### src/rtl/chan_512_cfg_pkg.sv
// chan_512_cfg_pkg: register map, CTRL bit positions and sequencer state type
// shared by the OPB interface and the table fill sequencer.
package chan_512_cfg_pkg;

  localparam int unsigned TBL_AW_DEF = 9;
  localparam int unsigned NUM_REGS   = 6;

  localparam logic [7:0] OFF_CTRL     = 8'h00;
  localparam logic [7:0] OFF_START    = 8'h04;
  localparam logic [7:0] OFF_COUNT    = 8'h08;
  localparam logic [7:0] OFF_VALUE    = 8'h0C;
  localparam logic [7:0] OFF_STEP     = 8'h10;
  localparam logic [7:0] OFF_PROGRESS = 8'h14;

  // CTRL write bits
  localparam int unsigned CTRL_GO       = 0;
  localparam int unsigned CTRL_ABORT    = 1;
  localparam int unsigned CTRL_CLR      = 2;
  localparam int unsigned CTRL_IRQ_MASK = 4;

  // CTRL read bits
  localparam int unsigned STAT_BUSY = 0;
  localparam int unsigned STAT_DONE = 1;
  localparam int unsigned STAT_ERR  = 2;
  localparam int unsigned STAT_ABT  = 3;

  typedef enum logic {S_IDLE, S_WRITE} seq_state_e;

  // be[i] enables bits [8i+7:8i]
  function automatic logic [31:0] be_merge(input logic [31:0] old_v,
                                           input logic [31:0] new_v,
                                           input logic [3:0]  be);
    logic [31:0] r;
    r = old_v;
    for (int unsigned i = 0; i < 4; i++)
      if (be[i]) r[8*i +: 8] = new_v[8*i +: 8];
    return r;
  endfunction

endpackage

### src/rtl/chan_512_cfg_opb_if.sv
// chan_512_cfg_opb_if: OPB slave decode with registered hit, single-cycle ack,
// write strobes for the register bank and the read-data mux.
module chan_512_cfg_opb_if
  import chan_512_cfg_pkg::*;
#(
  parameter logic [31:0] C_BASEADDR   = 32'h010C0000,
  parameter logic [31:0] C_HIGHADDR   = 32'h010C00FF,
  parameter int          C_OPB_AWIDTH = 32,
  parameter int          C_OPB_DWIDTH = 32
) (
  input  logic                                     OPB_Clk,
  input  logic                                     OPB_Rst,
  input  logic [0:C_OPB_AWIDTH-1]                  OPB_ABus,
  input  logic [0:C_OPB_DWIDTH/8-1]                OPB_BE,
  input  logic [0:C_OPB_DWIDTH-1]                  OPB_DBus,
  input  logic                                     OPB_RNW,
  input  logic                                     OPB_select,
  input  logic [NUM_REGS-1:0][C_OPB_DWIDTH-1:0]    rd_regs,
  output logic [0:C_OPB_DWIDTH-1]                  Sl_DBus,
  output logic                                     Sl_xferAck,
  output logic                                     wr_stb,
  output logic [7:0]                               wr_off,
  output logic [C_OPB_DWIDTH-1:0]                  wr_data,
  output logic [C_OPB_DWIDTH/8-1:0]                wr_be
);

  logic [C_OPB_AWIDTH-1:0]   addr;
  logic [C_OPB_DWIDTH-1:0]   wdata;
  logic [C_OPB_DWIDTH/8-1:0] be_le;
  logic [7:0]                off;
  logic                      hit, in_xfer, ack_q, rnw_q;
  logic [7:0]                off_q;
  logic [C_OPB_DWIDTH-1:0]   data_q, rdata;
  logic [C_OPB_DWIDTH/8-1:0] be_q;

  // Big-endian buses map positionally: OPB_BE[0] lands on be_le[MSB].
  assign addr  = OPB_ABus;
  assign wdata = OPB_DBus;
  assign be_le = OPB_BE;
  assign off   = addr[7:0] - C_BASEADDR[7:0];
  assign hit   = OPB_select && (addr >= C_BASEADDR) && (addr <= C_HIGHADDR);

  // in_xfer holds off re-acking until the master drops select.
  always_ff @(posedge OPB_Clk or posedge OPB_Rst) begin
    if (OPB_Rst) begin
      in_xfer <= 1'b0;
      ack_q   <= 1'b0;
      rnw_q   <= 1'b0;
      off_q   <= '0;
      data_q  <= '0;
      be_q    <= '0;
    end else begin
      ack_q   <= hit && !in_xfer;
      in_xfer <= OPB_select && (in_xfer || hit);
      if (hit && !in_xfer) begin
        rnw_q  <= OPB_RNW;
        off_q  <= off;
        data_q <= wdata;
        be_q   <= be_le;
      end
    end
  end

  always_comb begin
    rdata = '0;
    if (off_q[1:0] == 2'b00 && 32'(off_q[7:2]) < NUM_REGS)
      rdata = rd_regs[off_q[4:2]];
  end

  assign Sl_xferAck = ack_q;
  assign Sl_DBus    = (ack_q && rnw_q) ? rdata : '0;
  assign wr_stb     = ack_q && !rnw_q;
  assign wr_off     = off_q;
  assign wr_data    = data_q;
  assign wr_be      = be_q;

endmodule

### src/rtl/chan_512_cfg_seq.sv
// chan_512_cfg_seq: OPB-programmed fill sequencer for the channelizer config table.
// Optional CHAN_CFG_SEQ_IRQ_EN adds an irq pulse on DONE/ABT rise with a CTRL mask bit.
module chan_512_cfg_seq
  import chan_512_cfg_pkg::*;
#(
  parameter logic [31:0] C_BASEADDR   = 32'h010C0000,
  parameter logic [31:0] C_HIGHADDR   = 32'h010C00FF,
  parameter int          C_OPB_AWIDTH = 32,
  parameter int          C_OPB_DWIDTH = 32,
  parameter int unsigned TBL_AW       = TBL_AW_DEF
) (
  input  logic                     OPB_Clk,
  input  logic                     OPB_Rst,
  input  logic [0:C_OPB_AWIDTH-1]  OPB_ABus,
  input  logic [0:C_OPB_DWIDTH/8-1] OPB_BE,
  input  logic [0:C_OPB_DWIDTH-1]  OPB_DBus,
  input  logic                     OPB_RNW,
  input  logic                     OPB_select,
  input  logic                     OPB_seqAddr,
  output logic [0:C_OPB_DWIDTH-1]  Sl_DBus,
  output logic                     Sl_xferAck,
  output logic                     Sl_errAck,
  output logic                     Sl_retry,
  output logic                     Sl_toutSup,
  output logic [TBL_AW-1:0]        tbl_addr,
  output logic [31:0]              tbl_data,
  output logic                     tbl_we,
  input  logic                     tbl_ready,
`ifdef CHAN_CFG_SEQ_IRQ_EN
  output logic                     irq,
`endif
  output logic                     busy
);

  localparam logic [TBL_AW:0] DEPTH = {1'b1, {TBL_AW{1'b0}}};

  logic                       wr_stb;
  logic [7:0]                 wr_off;
  logic [31:0]                wr_data;
  logic [3:0]                 wr_be;
  logic [NUM_REGS-1:0][31:0]  rd_regs;
  logic [31:0]                ctrl_rd;

  logic [TBL_AW-1:0] start_r;
  logic [TBL_AW:0]   count_r, count_eff, rem_r, progress_r;
  logic [31:0]       value_r, step_r, step_lat;
  logic              done_r, err_r, abt_r, irq_mask_r;
  logic              wr_ctrl, go, abort, clr, accept, unused_seq;
  seq_state_e        state;

  assign unused_seq = OPB_seqAddr;
  assign Sl_errAck  = 1'b0;
  assign Sl_retry   = 1'b0;
  assign Sl_toutSup = 1'b0;

  chan_512_cfg_opb_if #(
    .C_BASEADDR  (C_BASEADDR),
    .C_HIGHADDR  (C_HIGHADDR),
    .C_OPB_AWIDTH(C_OPB_AWIDTH),
    .C_OPB_DWIDTH(C_OPB_DWIDTH)
  ) u_opb_if (
    .OPB_Clk   (OPB_Clk),
    .OPB_Rst   (OPB_Rst),
    .OPB_ABus  (OPB_ABus),
    .OPB_BE    (OPB_BE),
    .OPB_DBus  (OPB_DBus),
    .OPB_RNW   (OPB_RNW),
    .OPB_select(OPB_select),
    .rd_regs   (rd_regs),
    .Sl_DBus   (Sl_DBus),
    .Sl_xferAck(Sl_xferAck),
    .wr_stb    (wr_stb),
    .wr_off    (wr_off),
    .wr_data   (wr_data),
    .wr_be     (wr_be)
  );

  assign wr_ctrl   = wr_stb && (wr_off == OFF_CTRL) && wr_be[0];
  assign go        = wr_ctrl && wr_data[CTRL_GO];
  assign abort     = wr_ctrl && wr_data[CTRL_ABORT];
  assign clr       = wr_ctrl && wr_data[CTRL_CLR];
  assign accept    = tbl_we && tbl_ready;
  assign busy      = (state == S_WRITE);
  assign count_eff = (count_r > DEPTH) ? DEPTH : count_r;

  always_comb begin
    ctrl_rd                = '0;
    ctrl_rd[STAT_BUSY]     = busy;
    ctrl_rd[STAT_DONE]     = done_r;
    ctrl_rd[STAT_ERR]      = err_r;
    ctrl_rd[STAT_ABT]      = abt_r;
    ctrl_rd[CTRL_IRQ_MASK] = irq_mask_r;
  end

  assign rd_regs[0] = ctrl_rd;
  assign rd_regs[1] = 32'(start_r);
  assign rd_regs[2] = 32'(count_r);
  assign rd_regs[3] = value_r;
  assign rd_regs[4] = step_r;
  assign rd_regs[5] = 32'(progress_r);

  always_ff @(posedge OPB_Clk or posedge OPB_Rst) begin
    if (OPB_Rst) begin
      start_r <= '0;
      count_r <= '0;
      value_r <= '0;
      step_r  <= '0;
    end else if (wr_stb) begin
      case (wr_off)
        OFF_START: start_r <= TBL_AW'(be_merge(32'(start_r), wr_data, wr_be));
        OFF_COUNT: count_r <= (TBL_AW+1)'(be_merge(32'(count_r), wr_data, wr_be));
        OFF_VALUE: value_r <= be_merge(value_r, wr_data, wr_be);
        OFF_STEP:  step_r  <= be_merge(step_r, wr_data, wr_be);
        default:   ;
      endcase
    end
  end

  // Run parameters are latched at GO so config writes during a run only shadow.
  always_ff @(posedge OPB_Clk or posedge OPB_Rst) begin
    if (OPB_Rst) begin
      state      <= S_IDLE;
      tbl_we     <= 1'b0;
      tbl_addr   <= '0;
      tbl_data   <= '0;
      step_lat   <= '0;
      rem_r      <= '0;
      progress_r <= '0;
      done_r     <= 1'b0;
      err_r      <= 1'b0;
      abt_r      <= 1'b0;
    end else begin
      if (clr) begin
        done_r <= 1'b0;
        err_r  <= 1'b0;
        abt_r  <= 1'b0;
      end
      case (state)
        S_IDLE: begin
          if (go && !abort) begin
            if (count_r == '0) begin
              done_r <= 1'b1;
            end else begin
              state      <= S_WRITE;
              tbl_we     <= 1'b1;
              tbl_addr   <= start_r;
              tbl_data   <= value_r;
              step_lat   <= step_r;
              rem_r      <= count_eff;
              progress_r <= '0;
              done_r     <= 1'b0;
            end
          end
        end
        S_WRITE: begin
          if (go && !abort) err_r <= 1'b1;
          if (accept) begin
            tbl_addr   <= tbl_addr + 1'b1;
            tbl_data   <= tbl_data + step_lat;
            rem_r      <= rem_r - 1'b1;
            progress_r <= progress_r + 1'b1;
          end
          if (abort) begin
            state  <= S_IDLE;
            tbl_we <= 1'b0;
            abt_r  <= 1'b1;
          end else if (accept && rem_r == (TBL_AW+1)'(1)) begin
            state  <= S_IDLE;
            tbl_we <= 1'b0;
            done_r <= 1'b1;
          end
        end
      endcase
    end
  end

`ifdef CHAN_CFG_SEQ_IRQ_EN
  logic done_d, abt_d;

  always_ff @(posedge OPB_Clk or posedge OPB_Rst) begin
    if (OPB_Rst) begin
      irq_mask_r <= 1'b0;
      done_d     <= 1'b0;
      abt_d      <= 1'b0;
      irq        <= 1'b0;
    end else begin
      if (wr_ctrl) irq_mask_r <= wr_data[CTRL_IRQ_MASK];
      done_d <= done_r;
      abt_d  <= abt_r;
      irq    <= !irq_mask_r && ((done_r && !done_d) || (abt_r && !abt_d));
    end
  end
`else
  assign irq_mask_r = 1'b0;
`endif

endmodule
### config.mk
export PLATFORM = asap7
export DESIGN_NAME = chan_512_cfg_seq
export DESIGN_NICKNAME = d
export VERILOG_FILES = /design/src/rtl/chan_512_cfg_pkg.sv /design/src/rtl/chan_512_cfg_opb_if.sv /design/src/rtl/chan_512_cfg_seq.sv
export SDC_FILE = /design/constraint.sdc
export NUM_CORES = 1
export LEC_CHECK = 0
export ABC_AREA = 1
export BUFFER_PORTS_ARGS = -buffer_cell BUFx2_ASAP7_75t_R
export CORE_MARGIN = 1
export CORE_UTILIZATION = 45
export CORNER = BC
export DETAILED_ROUTE_END_ITERATION = 10
export PLACE_DENSITY = 0.65
export RECOVER_POWER = 50
export SLEW_MARGIN = 40
export SYNTH_ARGS = -nofsm -noshare
export SYNTH_HDL_FRONTEND = slang
export SYNTH_SLANG_ARGS = --single-unit
### constraint.sdc
# times in ps, capacitances in fF
create_clock -name OPB_Clk -period 560 [get_ports OPB_Clk]
set_input_delay 28 -clock OPB_Clk [delete_from_list [all_inputs] [get_ports OPB_Clk]]
set_output_delay 28 -clock OPB_Clk [all_outputs]
set_load 0.5 [all_outputs]
Word level (Yosys, flattened, before mapping) --
Cells that the tools add are included.
Storage, ports and cells: bits in registers 228, bits in latches 0, bits in writable memories 0, bits in read-only memories 0, input port bits 74, output and inout port bits 79, word-level logic and storage cells 128, memories 0
Operators by class: add/subtract/negate cells 4, multiply operators 0, divide/modulo/power cells 0, magnitude comparators 5, eq/ne operators 9, shift-type cells 0, muxes and demuxes 43, bitwise operators 2, reduce and logical (&&, ||, !) cells 37
Operator list (count):
- $mux 32 | 6
- $bmux 32 s3 | 1
- $mux 10 | 7
- $pmux 32 s2 | 1
- $reduce_and 3->1 | 15
- $pmux 10 s2 | 2
- $add 32x32->32 | 1
- $ge 32x25->1 const B | 1
- $le 32x25->1 const B | 1
- $mux 9 | 3
- $mux 1 | 19
- $pmux 9 s2 | 1
- $eq 8x4->1 const B | 2
- $logic_and 1x1->1 | 15
- $add 10x1->10 const B | 1
- $eq 10x1->1 const B | 1
- $gt 10x10->1 const B | 1
- $logic_not 10->1 | 1
- $sub 10x1->10 const B | 1
- $add 9x1->9 const B | 1
- $eq 8x3->1 const B | 1
- $eq 8x5->1 const B | 1
- $logic_not 8->1 | 1
- $lt 6x3->1 const B | 1
- 8 further kinds | 15

Longest topological paths before layout --
Gate-level depths: netlist (run 1).
word-level depth 9, gate-level depth with buffers 12, depth with buffers taken out 11

Modules after synthesis --
From an unflattened synthesis (run 1), not the netlist that was laid out.
Unflattened totals: cells, all modules 2103, area total of the unflattened synthesis 264.889 um2
Modules (own cells, without submodules):
- chan_512_cfg_seq | times used 1, cells an instance 1441, area each 179.421 um2, sequential area each 68.613 um2
- chan_512_cfg_opb_if | times used 1, cells an instance 662, area each 85.468 um2, sequential area each 17.817 um2

Worst setup path before layout (run 1) --
No wires, ideal clock.
kind flip-flop to flip-flop, start point register u_opb_if.off_q[2], in the netlist u_opb_if.wr_off[2], end point register rem_r[9], arrival 221.4 ps, data required time 544.6 ps, setup slack 323.2 ps, stages on the path, launching flop included 12, buffers on the path 3, clock period less this slack 236.8 ps, cells stage by stage DFFASRHQNx1 -> BUFx6f -> AND2x4 -> AND2x2 -> AND4x2 -> AND3x4 -> NAND2x2 -> NAND2x2 -> BUFx6f -> BUFx3 -> OAI21x1 -> OAI21x1
Between the ends: word-level cells in the longest chain between the ends 8, elaborated cells between the ends (all ways) 9, classes of those cells 1 x eq/ne; 8 x reduce/logical
RTL lines:
- start: declaration | RTL line chan_512_cfg_opb_if.sv:32 | logic [7:0] off_q;
- start signal: assignment | RTL line chan_512_cfg_opb_if.sv:49 | off_q <= '0;
- start signal: assignment | RTL line chan_512_cfg_opb_if.sv:57 | off_q <= off;
- $logic_not 8->1 * | RTL line chan_512_cfg_seq.sv:78 | assign wr_ctrl = wr_stb && (wr_off == OFF_CTRL) && wr_be[0];
- $logic_and 1x1->1 * (2 in a row) | RTL line chan_512_cfg_seq.sv:78
- $logic_and 1x1->1 | RTL line chan_512_cfg_seq.sv:80 | assign abort = wr_ctrl && wr_data[CTRL_ABORT];
- $logic_not 1->1 | RTL line chan_512_cfg_seq.sv:140 | if (go && !abort) begin
- $logic_and 1x1->1 * | RTL line chan_512_cfg_seq.sv:140
- $ne 2x2->1 (no line) *
- $reduce_and 3->1 (no line) *
- end signal: assignment | RTL line chan_512_cfg_seq.sv:149 | rem_r <= count_eff;
- end signal: assignment | RTL line chan_512_cfg_seq.sv:160 | rem_r <= rem_r - 1'b1;
- end: declaration | RTL line chan_512_cfg_seq.sv:45 | logic [TBL_AW:0] count_r, count_eff, rem_r, progress_r;
Every way passes the cells marked *; elsewhere a longest branch is shown, timed or not. A chain may end at the register's enable or synchronous reset.

Worst setup path in the final report (run 1) --
start point register u_opb_if.off_q[2], in the netlist u_opb_if.wr_off[2], end point register tbl_data[19]
Between the ends: word-level cells in the longest chain between the ends 8, elaborated cells between the ends (all ways) 9, classes of those cells 1 x eq/ne; 8 x reduce/logical
RTL lines:
- $logic_not 8->1 * | RTL line chan_512_cfg_seq.sv:78
- $logic_and 1x1->1 * (2 in a row) | RTL line chan_512_cfg_seq.sv:78
- $logic_and 1x1->1 | RTL line chan_512_cfg_seq.sv:80
- $logic_not 1->1 | RTL line chan_512_cfg_seq.sv:140
- $logic_and 1x1->1 * | RTL line chan_512_cfg_seq.sv:140
- $ne 2x2->1 (no line) *
- $reduce_and 3->1 (no line) *
- end signal: assignment | RTL line chan_512_cfg_seq.sv:147 | tbl_data <= value_r;
- end signal: assignment | RTL line chan_512_cfg_seq.sv:159 | tbl_data <= tbl_data + step_lat;
- end: declaration | RTL line chan_512_cfg_seq.sv:26 | output logic [31:0] tbl_data,
Marked as above.

==> flow_metrics.env, run 1 <==
export IMPL_outcome="finished with violations"
export IMPL_violations="capacitance limit, slew limit"
export IMPL_cts_sinks=228
export IMPL_max_clock_freq_ghz=2.55
export IMPL_max_slew_margin_pct=-6.80
export IMPL_crit_family="simple AND/OR/NAND/NOR gates"
export IMPL_portBuffers=148
export IMPL_synthDistinctLibCells=38
export IMPL_rsz0062_at_grt="no"
export IMPL_finalMaxSlewViolations=68
export IMPL_place_congestion=0.586
export IMPL_dp_slack_ps=177
export IMPL_cts_inserted_buffers=14
export IMPL_drtPass1Iterations=4
export IMPL_p_leak_nw=138
export IMPL_final_common_cell="NOR2x1"
export IMPL_die_h_um=24.1
export IMPL_track_usage_pct=10.0
export IMPL_skew_ps=6.69
export IMPL_ys_seq_area_share_pct=39.4
export IMPL_syn_area_per_cell_um2=0.127
export IMPL_grt_start_max_net_pins=98
export IMPL_cts_resized=0
export IMPL_path_clk_slew_ps=14
export IMPL_grt_pass1_wl_um=7550
export IMPL_nFillCells=2613
export IMPL_synth_ff_type="DFFASRHQNx1"
export IMPL_ioPinCount=153
export IMPL_fin_setup_tns_ps=0
export IMPL_drv_cap=1
export IMPL_viasPerCell=6.94
export IMPL_cts_root_buf="BUFx8"
export IMPL_num_nets_final=2205
export IMPL_powerDensity_nw_per_um2=3490
export IMPL_vias=15945
export IMPL_clockBufferDepth=3
export IMPL_crit_chain="AND2x4 > AND2x2 > AND4x2 > AND4x2 > NOR2x2 > NAND2x1 > OAI21x1"
export IMPL_worstMarginPinSlew_ps=342
export IMPL_reg2reg_depth=7
export IMPL_instances_no_fill=2299
export IMPL_dr_first_iter_drc_count=361
export IMPL_timing_rr_start="u_opb_if.wr_off[2]"
export IMPL_wl_per_cell_um=2.12
export IMPL_route_detailed_drc=0
export IMPL_layout_setup_ws_ps=168
export IMPL_initial_core_util_pct=45.6
export IMPL_worstHoldStart="tbl_ready"
export IMPL_critPathKind="flop to flop"
export IMPL_startpoint_type="flop"
export IMPL_finish_utilization_pct=52.0
export IMPL_cp_required_ps=617
export IMPL_design_die_area_um2=580
export IMPL_cp_num_cells=7
export IMPL_ys_warn_count=1
export IMPL_ant_nets=0
export IMPL_cp_max_fo=38
export IMPL_setup_viol=0
export IMPL_diodes=0
export IMPL_grt_pass1_vias=14213
export IMPL_rows=81
export IMPL_layout_drive_gt1_share_pct=21.3
export IMPL_final_cell_mix="NOR2x1, BUFx2, INVx1"
export IMPL_min_path_cells=4
export IMPL_insertion_delay_ps=64
export IMPL_path_common_cell="AND4x2"
export IMPL_die_width_um=24.1
export IMPL_globalRouteOverflowTotal=0
export IMPL_cts_tree="built"
export IMPL_ys_seq_elements=228
export IMPL_cp_end_kind="flop"
export IMPL_period_minus_slack_ps=392
export IMPL_placed_area_um2=238
export IMPL_critical_path_buf_inv_count=0
export IMPL_vdd_drop_max_mv=2.73
export IMPL_final_cell_area_um2=251
export IMPL_crit_arrival_ps=449
export IMPL_routed_wl_um=4880
export IMPL_reg2reg_to="tbl_data[19]"
export IMPL_dp_cells=2174
export IMPL_hold_end="rem_r[3]"
export IMPL_core_area_um2=482
export IMPL_hold_class="input port to flop"
export IMPL_final_period_utilization_pct=70.1
export IMPL_final_hold_viol_count=0
export IMPL_rrSetupSlack_ps=168
export IMPL_htreeDepth=1
export IMPL_dp_hpwl_um=3730
export IMPL_cpPeakStageDelay_ps=75
export IMPL_area_growth_pct=14.2
export IMPL_synthCells=1726
export IMPL_synthesis_area_um2=220
export IMPL_slowest_stage="NOR2x2"
export IMPL_synthArstFlopShare_pct=100
==> power by group <==
group / leakage (nW) / switching [mW] / internal (mW)
Clock: 5.09 / 0.220 / 0.249
Sequential: 23.3 / 0.000000389 / 0.347
Combinational: 109 / 0.0354 / 0.0213
==> state kept, by name (all words and copies together), names as in the netlist <==
name	count
step_lat	32
step_r	32
tbl_data	32
u_opb_if.wr_data	32
value_r	32
count_r	10
progress_r	10
rem_r	10
start_r	9
tbl_addr	9
u_opb_if.wr_off	8
u_opb_if.wr_be	4
abt_r	1
busy	1
done_r	1
err_r	1
tbl_we	1
u_opb_if.Sl_xferAck	1
u_opb_if.in_xfer	1
u_opb_if.rnw_q	1
==> synth_stat cells, types with 3 or more instances <==
cell type / number / area (um^2)
NAND3x1: 3 / 0.481
AND2x2: 51 / 4.46
AOI22x1: 3 / 0.437
BUFx2: 88 / 6.42
AO21x1: 233 / 20.4
BUFx3: 6 / 0.525
AND3x1: 71 / 6.21
BUFx6f: 5 / 0.729
AND4x1: 12 / 1.22
NAND2x1: 144 / 12.6
OA21x2: 37 / 3.78
OAI21x1: 114 / 13.3
XNOR2x2: 21 / 3.37
INVx1: 256 / 11.2
AND5x1: 7 / 0.816
DFFASRHQNx1: 228 / 86.4
XOR2x2: 49 / 7.86
AO22x1: 18 / 2.36
AOI21x1: 58 / 6.77
NOR2x1: 268 / 23.4
AO32x1: 32 / 3.73
==> per-stage QoR <==
step / power, mW / hold slack, ps
floorplan: 0.385 / 27.5
global placement: 0.398 / 42.0
detailed placement: 0.398 / 42.1
CTS: 0.880 / 3.49
global route: 0.899 / 4.18
finish: 0.874 / 5.67
==> layout make-up <==
| class | instances | area, um^2 | area share [%] |
|---|---|---|---|
| inverters | 257 | 11.3 | 4.49 |
| clock buffers | 20 | 5.00 | 1.99 |
| well taps | 162 | 4.72 | 1.88 |
| repair buffers | 259 | 19.0 | 7.58 |
| multi-input cells | 1139 | 114 | 45.4 |
| clock inverters | 3 | 0.277 | 0.111 |
| flip-flops and latches | 228 | 86.4 | 34.5 |
| tie cells | 231 | 10.1 | 4.03 |
==> logic make-up (layout without fill, tap and decap cells) <==
kind of cell               Yosys count  after routing  synth area share [%]
adders and majority gates            3              3                 0.213
AOI/OAI and AO/OA                  500            500                  23.4
DFF                                228            228                  39.4
other                                2            231                0.0399
buffers and inverters              357            539                  8.74
xor gates and xnor gates            70             70                  5.11
and+or+nand+nor                    566            566                  23.1
==> worst max-delay path by stage <==
stage	from	end	slack, ps
after floorplan	OPB_Rst	abt_r	99
after global placement	u_opb_if.wr_off[2]	tbl_data[17]	180
after detailed placement	u_opb_if.wr_off[2]	tbl_data[22]	177
after CTS	u_opb_if.wr_off[2]	rem_r[9]	174
after global routing	u_opb_if.wr_off[2]	rem_r[9]	158
final	u_opb_if.wr_off[2]	tbl_data[19]	168
==> worst reg2reg max path: stages, from the launching register on <==
cell and delay, ps:
DFFASRHQNx1 67, AND2x4 32, AND2x2 22, AND4x2 33, AND4x2 67, NOR2x2 85, NAND2x1 68, OAI21x1 12
==> layer usage <==
layer / part of all wire (%) / vias to the layer above / global-route usage, % / routed length, um
M7: 0 / - / 0 / 0
M6: 0.061 / 0 / 0 / 3
M5: 1.5 / 2 / 1.34 / 75
M4: 9.2 / 87 / 2.35 / 448
M3: 47 / 892 / 19.4 / 2280
M2: 42 / 8846 / 25.9 / 2080
M1: - / 6118 / - / -
==> what timing repair did <==
item                                   in CTS  in global routing
hold buffers                               97                  3
setup buffers                               0                  0
endpoints found under the hold margin      54                  7
setup endpoints to repair                   0                  0
(Power assumes the default switching activity.)
==> inputs of run 2 (changes only) <==
Clock period 560 ps to 410 ps, I/O delays scaled along.
==> run 2 against run 1 <==
Against the previous run: the run now ends clean; die area is the same; design area grew 1.2%; critical path depth decreased by 2; core utilization up 0.63 points; critical endpoint is now Sl_DBus[29].
==> flow_metrics.env, run 2 (synthesis gave the netlist of run 1 again) <==
export IMPL_cts_root_buf="BUFx8"
export IMPL_viasPerCell=6.96
export IMPL_cpPeakStageDelay_ps=78
export IMPL_grt_pass1_vias=14339
export IMPL_cts_sinks=228
export IMPL_clockBufferDepth=3
export IMPL_die_width_um=24.1
export IMPL_globalRouteOverflowTotal=0
export IMPL_instances_no_fill=2340
export IMPL_area_growth_pct=15.6
export IMPL_wl_m2_um=2100
export IMPL_critical_path_buf_inv_count=2
export IMPL_crit_chain="NOR2x1 > INVx1 > AND5x1 > OA211x2 > BUFx2"
export IMPL_place_congestion=0.594
export IMPL_rows=81
export IMPL_ioPinCount=153
export IMPL_wl_per_cell_um=2.12
export IMPL_route_detailed_drc=0
export IMPL_ant_nets=0
export IMPL_route_m3_wl_um=2350
export IMPL_final_common_cell="BUFx2"
export IMPL_dp_slack_ps=98.7
export IMPL_routed_wl_um=4960
export IMPL_design_die_area_um2=580
export IMPL_path_clk_slew_ps=16
export IMPL_portBuffers=148
export IMPL_p_leak_nw=140
export IMPL_vias=16294
export IMPL_slowest_stage="DFFASRHQNx1"
export IMPL_drv_cap=0
export IMPL_insertion_delay_ps=65
export IMPL_crit_family="simple AND/OR/NAND/NOR gates"
export IMPL_grtUsagem2_pct=26.4
export IMPL_num_nets_final=2246
export IMPL_worstMarginPinSlew_ps=179
export IMPL_core_area_um2=482
export IMPL_cp_end_kind="output port"
export IMPL_grt_start_max_net_pins=92
export IMPL_dr_first_iter_drc_count=357
export IMPL_route_m4_wl_um=427
export IMPL_finalMaxSlewViolations=0
export IMPL_grt_busiest_layer="M2"
export IMPL_outcome="completed"
export IMPL_rsz0062_at_grt="no"
export IMPL_cp_startpoint="u_opb_if.wr_off[4]"
export IMPL_cts_resized=0
export IMPL_initial_core_util_pct=45.6
export IMPL_final_hold_viol_count=0
export IMPL_cts_tree="built"
export IMPL_post_cts_setup_buffers=0
export IMPL_setup_viol=0
export IMPL_final_cell_mix="BUFx2, NOR2x1, INVx1"
export IMPL_grt_pass1_wl_um=7640
export IMPL_layout_drive_gt1_share_pct=22.7
export IMPL_vdd_drop_max_mv=2.79
export IMPL_hold_class="input port to async pin"
export IMPL_m3_usage_pct=19.8
export IMPL_final_period_utilization_pct=82.1
export IMPL_drtPass1Iterations=4
export IMPL_critPathKind="flop to output port"
export IMPL_m4_usage_pct=1.96
export IMPL_crit_arrival_ps=316
export IMPL_die_h_um=24.1
export IMPL_cp_required_ps=390
export IMPL_max_slew_margin_pct=44.2
export IMPL_cp_max_fo=32
export IMPL_timing_rr_start="u_opb_if.wr_off[2]"
export IMPL_hold_buffers=130
export IMPL_dp_hpwl_um=3740
export IMPL_startpoint_type="flop"
export IMPL_layout_setup_ws_ps=73.2
export IMPL_finish_utilization_pct=52.7
export IMPL_cts_inserted_buffers=14
export IMPL_rrSetupSlack_ps=86
export IMPL_max_clock_freq_ghz=2.97
export IMPL_diodes=0
export IMPL_htreeDepth=1
export IMPL_track_usage_pct=10.1
export IMPL_period_minus_slack_ps=337
export IMPL_skew_ps=6.73
export IMPL_fin_setup_tns_ps=0
export IMPL_dp_cells=2179
export IMPL_powerDensity_nw_per_um2=4710
run 2: where the power goes:
part / switching [mW] / total (mW) / internal, mW
combinational: 0.0489 / 0.0795 / 0.0305
clock: 0.300 / 0.641 / 0.340
sequential: 0.000000522 / 0.474 / 0.474
total: 0.349 / 1.19 / 0.845
run 2: worst min-delay path: cells and delay by family:
family,cells,cell delay (ps)
buf+inv,6,66
run 2: metrics by stage:
stage               instance area (um^2)  total power [mW]  hold WS, ps
floorplan                            230             0.524         20.0
global placement                     239             0.544         34.5
detailed placement                   239             0.545         34.6
CTS                                  253              1.20       0.0590
global route                         254              1.23         1.13
finish                               254              1.19         3.02
run 2: final cells by class:
type,instances,area (um^2)
clock inverters,3,0.262
clock buffers,20,5.00
tie cells,231,10.1
well taps,162,4.72
flip-flops and latches,228,86.4
multi-input cells,1139,114
inverters,257,11.3
repair buffers,300,22.1
fillers,2629,228
run 2: per-layer routing:
metal  vias to the layer above  part of all wire, %
M1                        6200                    -
M2                        9100                   42
M3                         904                   47
M4                          90                  8.6
M5                           0                  1.7
M6                           0                    0
M7                           -                    0
run 2: worst paths after layout:
check                                  endpoint  depth (start not counted)
setup / recovery                    Sl_DBus[29]                          5
hold / removal             u_opb_if.wr_data[27]                          6
setup reg to reg                   tbl_data[14]                          9
hold reg to reg                        rem_r[9]                          1
max in group asynchronous            start_r[2]                          8
min in group OPB_Clk       u_opb_if.wr_data[31]                          5
==> inputs of run 3 (changes only) <==
Settings changed: ABC_AREA 1 to 0, PLACE_DENSITY 0.65 to 0.68.
Clock period 410 ps to 270 ps, I/O delays scaled along.
==> run 3 against run 2 <==
Against the previous run: the run now ends with setup timing unresolved; area after synthesis down 6.5%; sequential power grew 66%; wire length is 6.4% higher; non-clock buffer count rose by 163; final cell count is 5.3% lower; synthesized cell count down 17%; combinational power is 66% higher; core utilization up 4.7 points; clock skew rose by 0.35 ps; power rose by 60%; register-to-register slack worse by 96 ps; critical endpoint is now progress_r[9].
==> flow_metrics.env, run 3 <==
export IMPL_synth_ff_type="DFFASRHQNx1"
export IMPL_htreeDepth=1
export IMPL_final_common_cell="BUFx2"
export IMPL_powerDensity_nw_per_um2=7420
export IMPL_grt_start_max_net_pins=53
export IMPL_ys_warn_count=1
export IMPL_synth_simple_area_share_pct=20.8
export IMPL_routed_wl_um=5280
export IMPL_synthAdderAreaFrac_pct=1.38
export IMPL_synth_top_area_share_pct=42.1
export IMPL_initial_core_util_pct=45.7
export IMPL_synth_comb_area_leader="compound AO/OA/AOI/OAI gates"
export IMPL_startpoint_type="flop"
export IMPL_p_leak_nw=162
export IMPL_dp_slack_ps=-8.60
export IMPL_cpPeakStageDelay_ps=48
export IMPL_synth_most_common_cell="DFFASRHQNx1"
export IMPL_critPathKind="flop to flop"
export IMPL_num_nets_final=2127
export IMPL_reg2reg_depth=8
export IMPL_vdd_drop_max_mv=4.55
export IMPL_area_growth_pct=25.5
export IMPL_drtPass1Iterations=4
export IMPL_route_detailed_drc=0
export IMPL_cts_inserted_buffers=14
export IMPL_drv_cap=0
export IMPL_portBuffers=148
export IMPL_ys_seq_elements=228
export IMPL_hold_class="input port to flop"
export IMPL_globalRouteOverflowTotal=0
export IMPL_route_m4_wl_um=572
export IMPL_cp_required_ps=320
export IMPL_dr_first_iter_drc_count=377
export IMPL_max_slew_margin_pct=37.9
export IMPL_worstMarginPinSlew_ps=199
export IMPL_final_hold_viol_count=0
export IMPL_synth_compound_area_share_pct=25.8
export IMPL_rows=78
export IMPL_ioPinCount=153
export IMPL_synth_common_cells="DFFASRHQNx1, OA21x2, NAND2x1, INVx1, AND2x2"
export IMPL_finalMaxSlewViolations=0
export IMPL_ys_seq_area_share_pct=42.1
export IMPL_final_cell_mix="BUFx2, DFFASRHQNx1, TIEHIx1"
export IMPL_synth_area_leaders="DFFASRHQNx1, OA21x2, AOI21x1"
export IMPL_setup_viol=38
export IMPL_reg2reg_to="progress_r[9]"
export IMPL_cp_end_kind="flop"
export IMPL_synth_xor_area_share_pct=4.37
export IMPL_layout_drive_gt1_share_pct=45.1
export IMPL_cp_max_fo=6
export IMPL_final_period_utilization_pct=103
export IMPL_min_path_cells=4
export IMPL_multi_input_area_um2=109
export IMPL_max_clock_freq_ghz=3.58
export IMPL_dp_cells=1981
export IMPL_worstHoldStart="tbl_ready"
export IMPL_rsz0062_at_grt="yes"
export IMPL_design_die_area_um2=546
export IMPL_clockBufferDepth=3
export IMPL_wl_per_cell_um=2.38
export IMPL_outcome="finished with violations"
export IMPL_syn_area_per_cell_um2=0.143
export IMPL_route_m3_wl_um=2540
export IMPL_slowest_stage="OR5x2"
export IMPL_die_width_um=23.4
export IMPL_fin_setup_tns_ps=-114
export IMPL_insertion_delay_ps=65
export IMPL_layout_setup_ws_ps=-9.16
export IMPL_cts_tree="built"
export IMPL_place_congestion=0.605
export IMPL_crit_family="simple AND/OR/NAND/NOR gates"
export IMPL_track_usage_pct=11.6
export IMPL_grt_pass1_wl_um=7990
export IMPL_synthesis_area_um2=205
export IMPL_hold_end="busy"
export IMPL_crit_chain="AND5x2 > NAND2x1 > OR5x2 > AND2x2 > OR4x1 > OR4x1 > XOR2x2 > AND2x2"
export IMPL_dp_hpwl_um=3910
export IMPL_period_minus_slack_ps=279
export IMPL_synthDistinctLibCells=42
export IMPL_worst_hold_slack_ps=3.13
export IMPL_path_clk_slew_ps=16
export IMPL_synth_area_leader_cell="DFFASRHQNx1"
export IMPL_instances_no_fill=2215
export IMPL_critical_path_buf_inv_count=0
export IMPL_seq_area_um2=86.4
export IMPL_skew_ps=7.09
export IMPL_die_h_um=23.4
export IMPL_diodes=0
export IMPL_synthCells=1432
export IMPL_ant_nets=0
export IMPL_timing_rr_start="u_opb_if.wr_off[7]"
export IMPL_synthArstFlopShare_pct=100
export IMPL_cts_sinks=228
export IMPL_violations="setup timing"
export IMPL_crit_arrival_ps=329
export IMPL_grt_pass1_vias=14383
export IMPL_rrSetupSlack_ps=-9
export IMPL_nFillCells=2312
export IMPL_cts_root_buf="BUFx8"
export IMPL_viasPerCell=7.44
export IMPL_finish_utilization_pct=57.4
export IMPL_wl_m2_um=2050
export IMPL_vias=16475
export IMPL_core_area_um2=449
run 3: changes by cell type in the layout (fill, tap and decap cells not counted), sizes merged, moves of 30 or more:
cell | before | now
NOR2 | 269 | 72
BUF | 320 | 481
AO21 | 233 | 74
INV | 260 | 115
OA21 | 37 | 124
OAI21 | 114 | 32
AND2 | 52 | 103
AOI21 | 58 | 97
OR2 | 0 | 37
OR3 | 2 | 35
OA22 | 1 | 31
run 3: per-stage QoR:
step	cell area [um^2]	power, mW
finish	258	1.91
global route	258	1.96
CTS	255	1.92
detailed placement	234	0.899
global placement	234	0.898
floorplan	216	0.870
run 3: final cells by class:
cell class                      instances  share of cell area, %
Clock buffer                           18                   1.88
Tie cell                              231                   3.92
Inverter                              111                   1.92
Multi-Input combinational cell       1003                   42.2
Tap cell                              156                   1.77
Timing Repair Buffer                  463                   14.5
Clock inverter                          5                  0.277
Sequential cell                       228                   33.5
run 3: worst min-delay path: stages:
cell     delay [ps]
BUFx2            13
AND4x1           27
AOI21x1           8
AO21x1           16
run 3: metal layers:
layer  global-route usage [%]  vias up  part of all wire, %
M7                          0        -                    0
M6                          0        0                    0
M5                       1.58        0                  2.1
M4                       2.62      115                   11
M3                       22.8     1145                   48
M2                       29.6     9257                   39
M1                          -     5958                    -
run 3: cell families (layout without fill, tap and decap cells):
kind of cell             after synthesis  count (layout)
AND/OR/NAND/NOR                      472             472
XOR/XNOR                              56              56
adder cells (fa/ha/maj)               21              21
other                                  2             231
buffers and inverters                199             597
AO/OA/AOI/OAI                        454             454
flip-flops                           228             228
run 3: power by group:
group,total [mW],switching (mW),internal [mW]
Sequential,0.787,0.000786,0.786
Combinational,0.132,0.0771,0.0547
Clock,0.992,0.477,0.515
run 3: worst max path at each step:
stage	start	endpoint	slack (ps)	cells past startpoint
global route	u_opb_if.wr_off[7]	progress_r[9]	-12	8
finish	u_opb_if.wr_off[7]	progress_r[9]	-9	8
detailed placement	u_opb_if.wr_off[5]	progress_r[9]	-9	8
CTS	u_opb_if.wr_off[5]	Sl_DBus[19]	-5	7
floorplan	u_opb_if.wr_off[2]	progress_r[9]	0.5	9
global placement	u_opb_if.wr_off[5]	progress_r[9]	-6	8
run 3: repair_timing:
action / 4_1_cts / 5_1_grt
pin swaps: 4 / 33
hold buffers: 181 / 1
setup buffers: 10 / 16
resized for setup: 23 / 46
gates cloned: 1 / 2
endpoints found under the hold margin: 90 / 3
setup endpoints to repair: 46 / 62
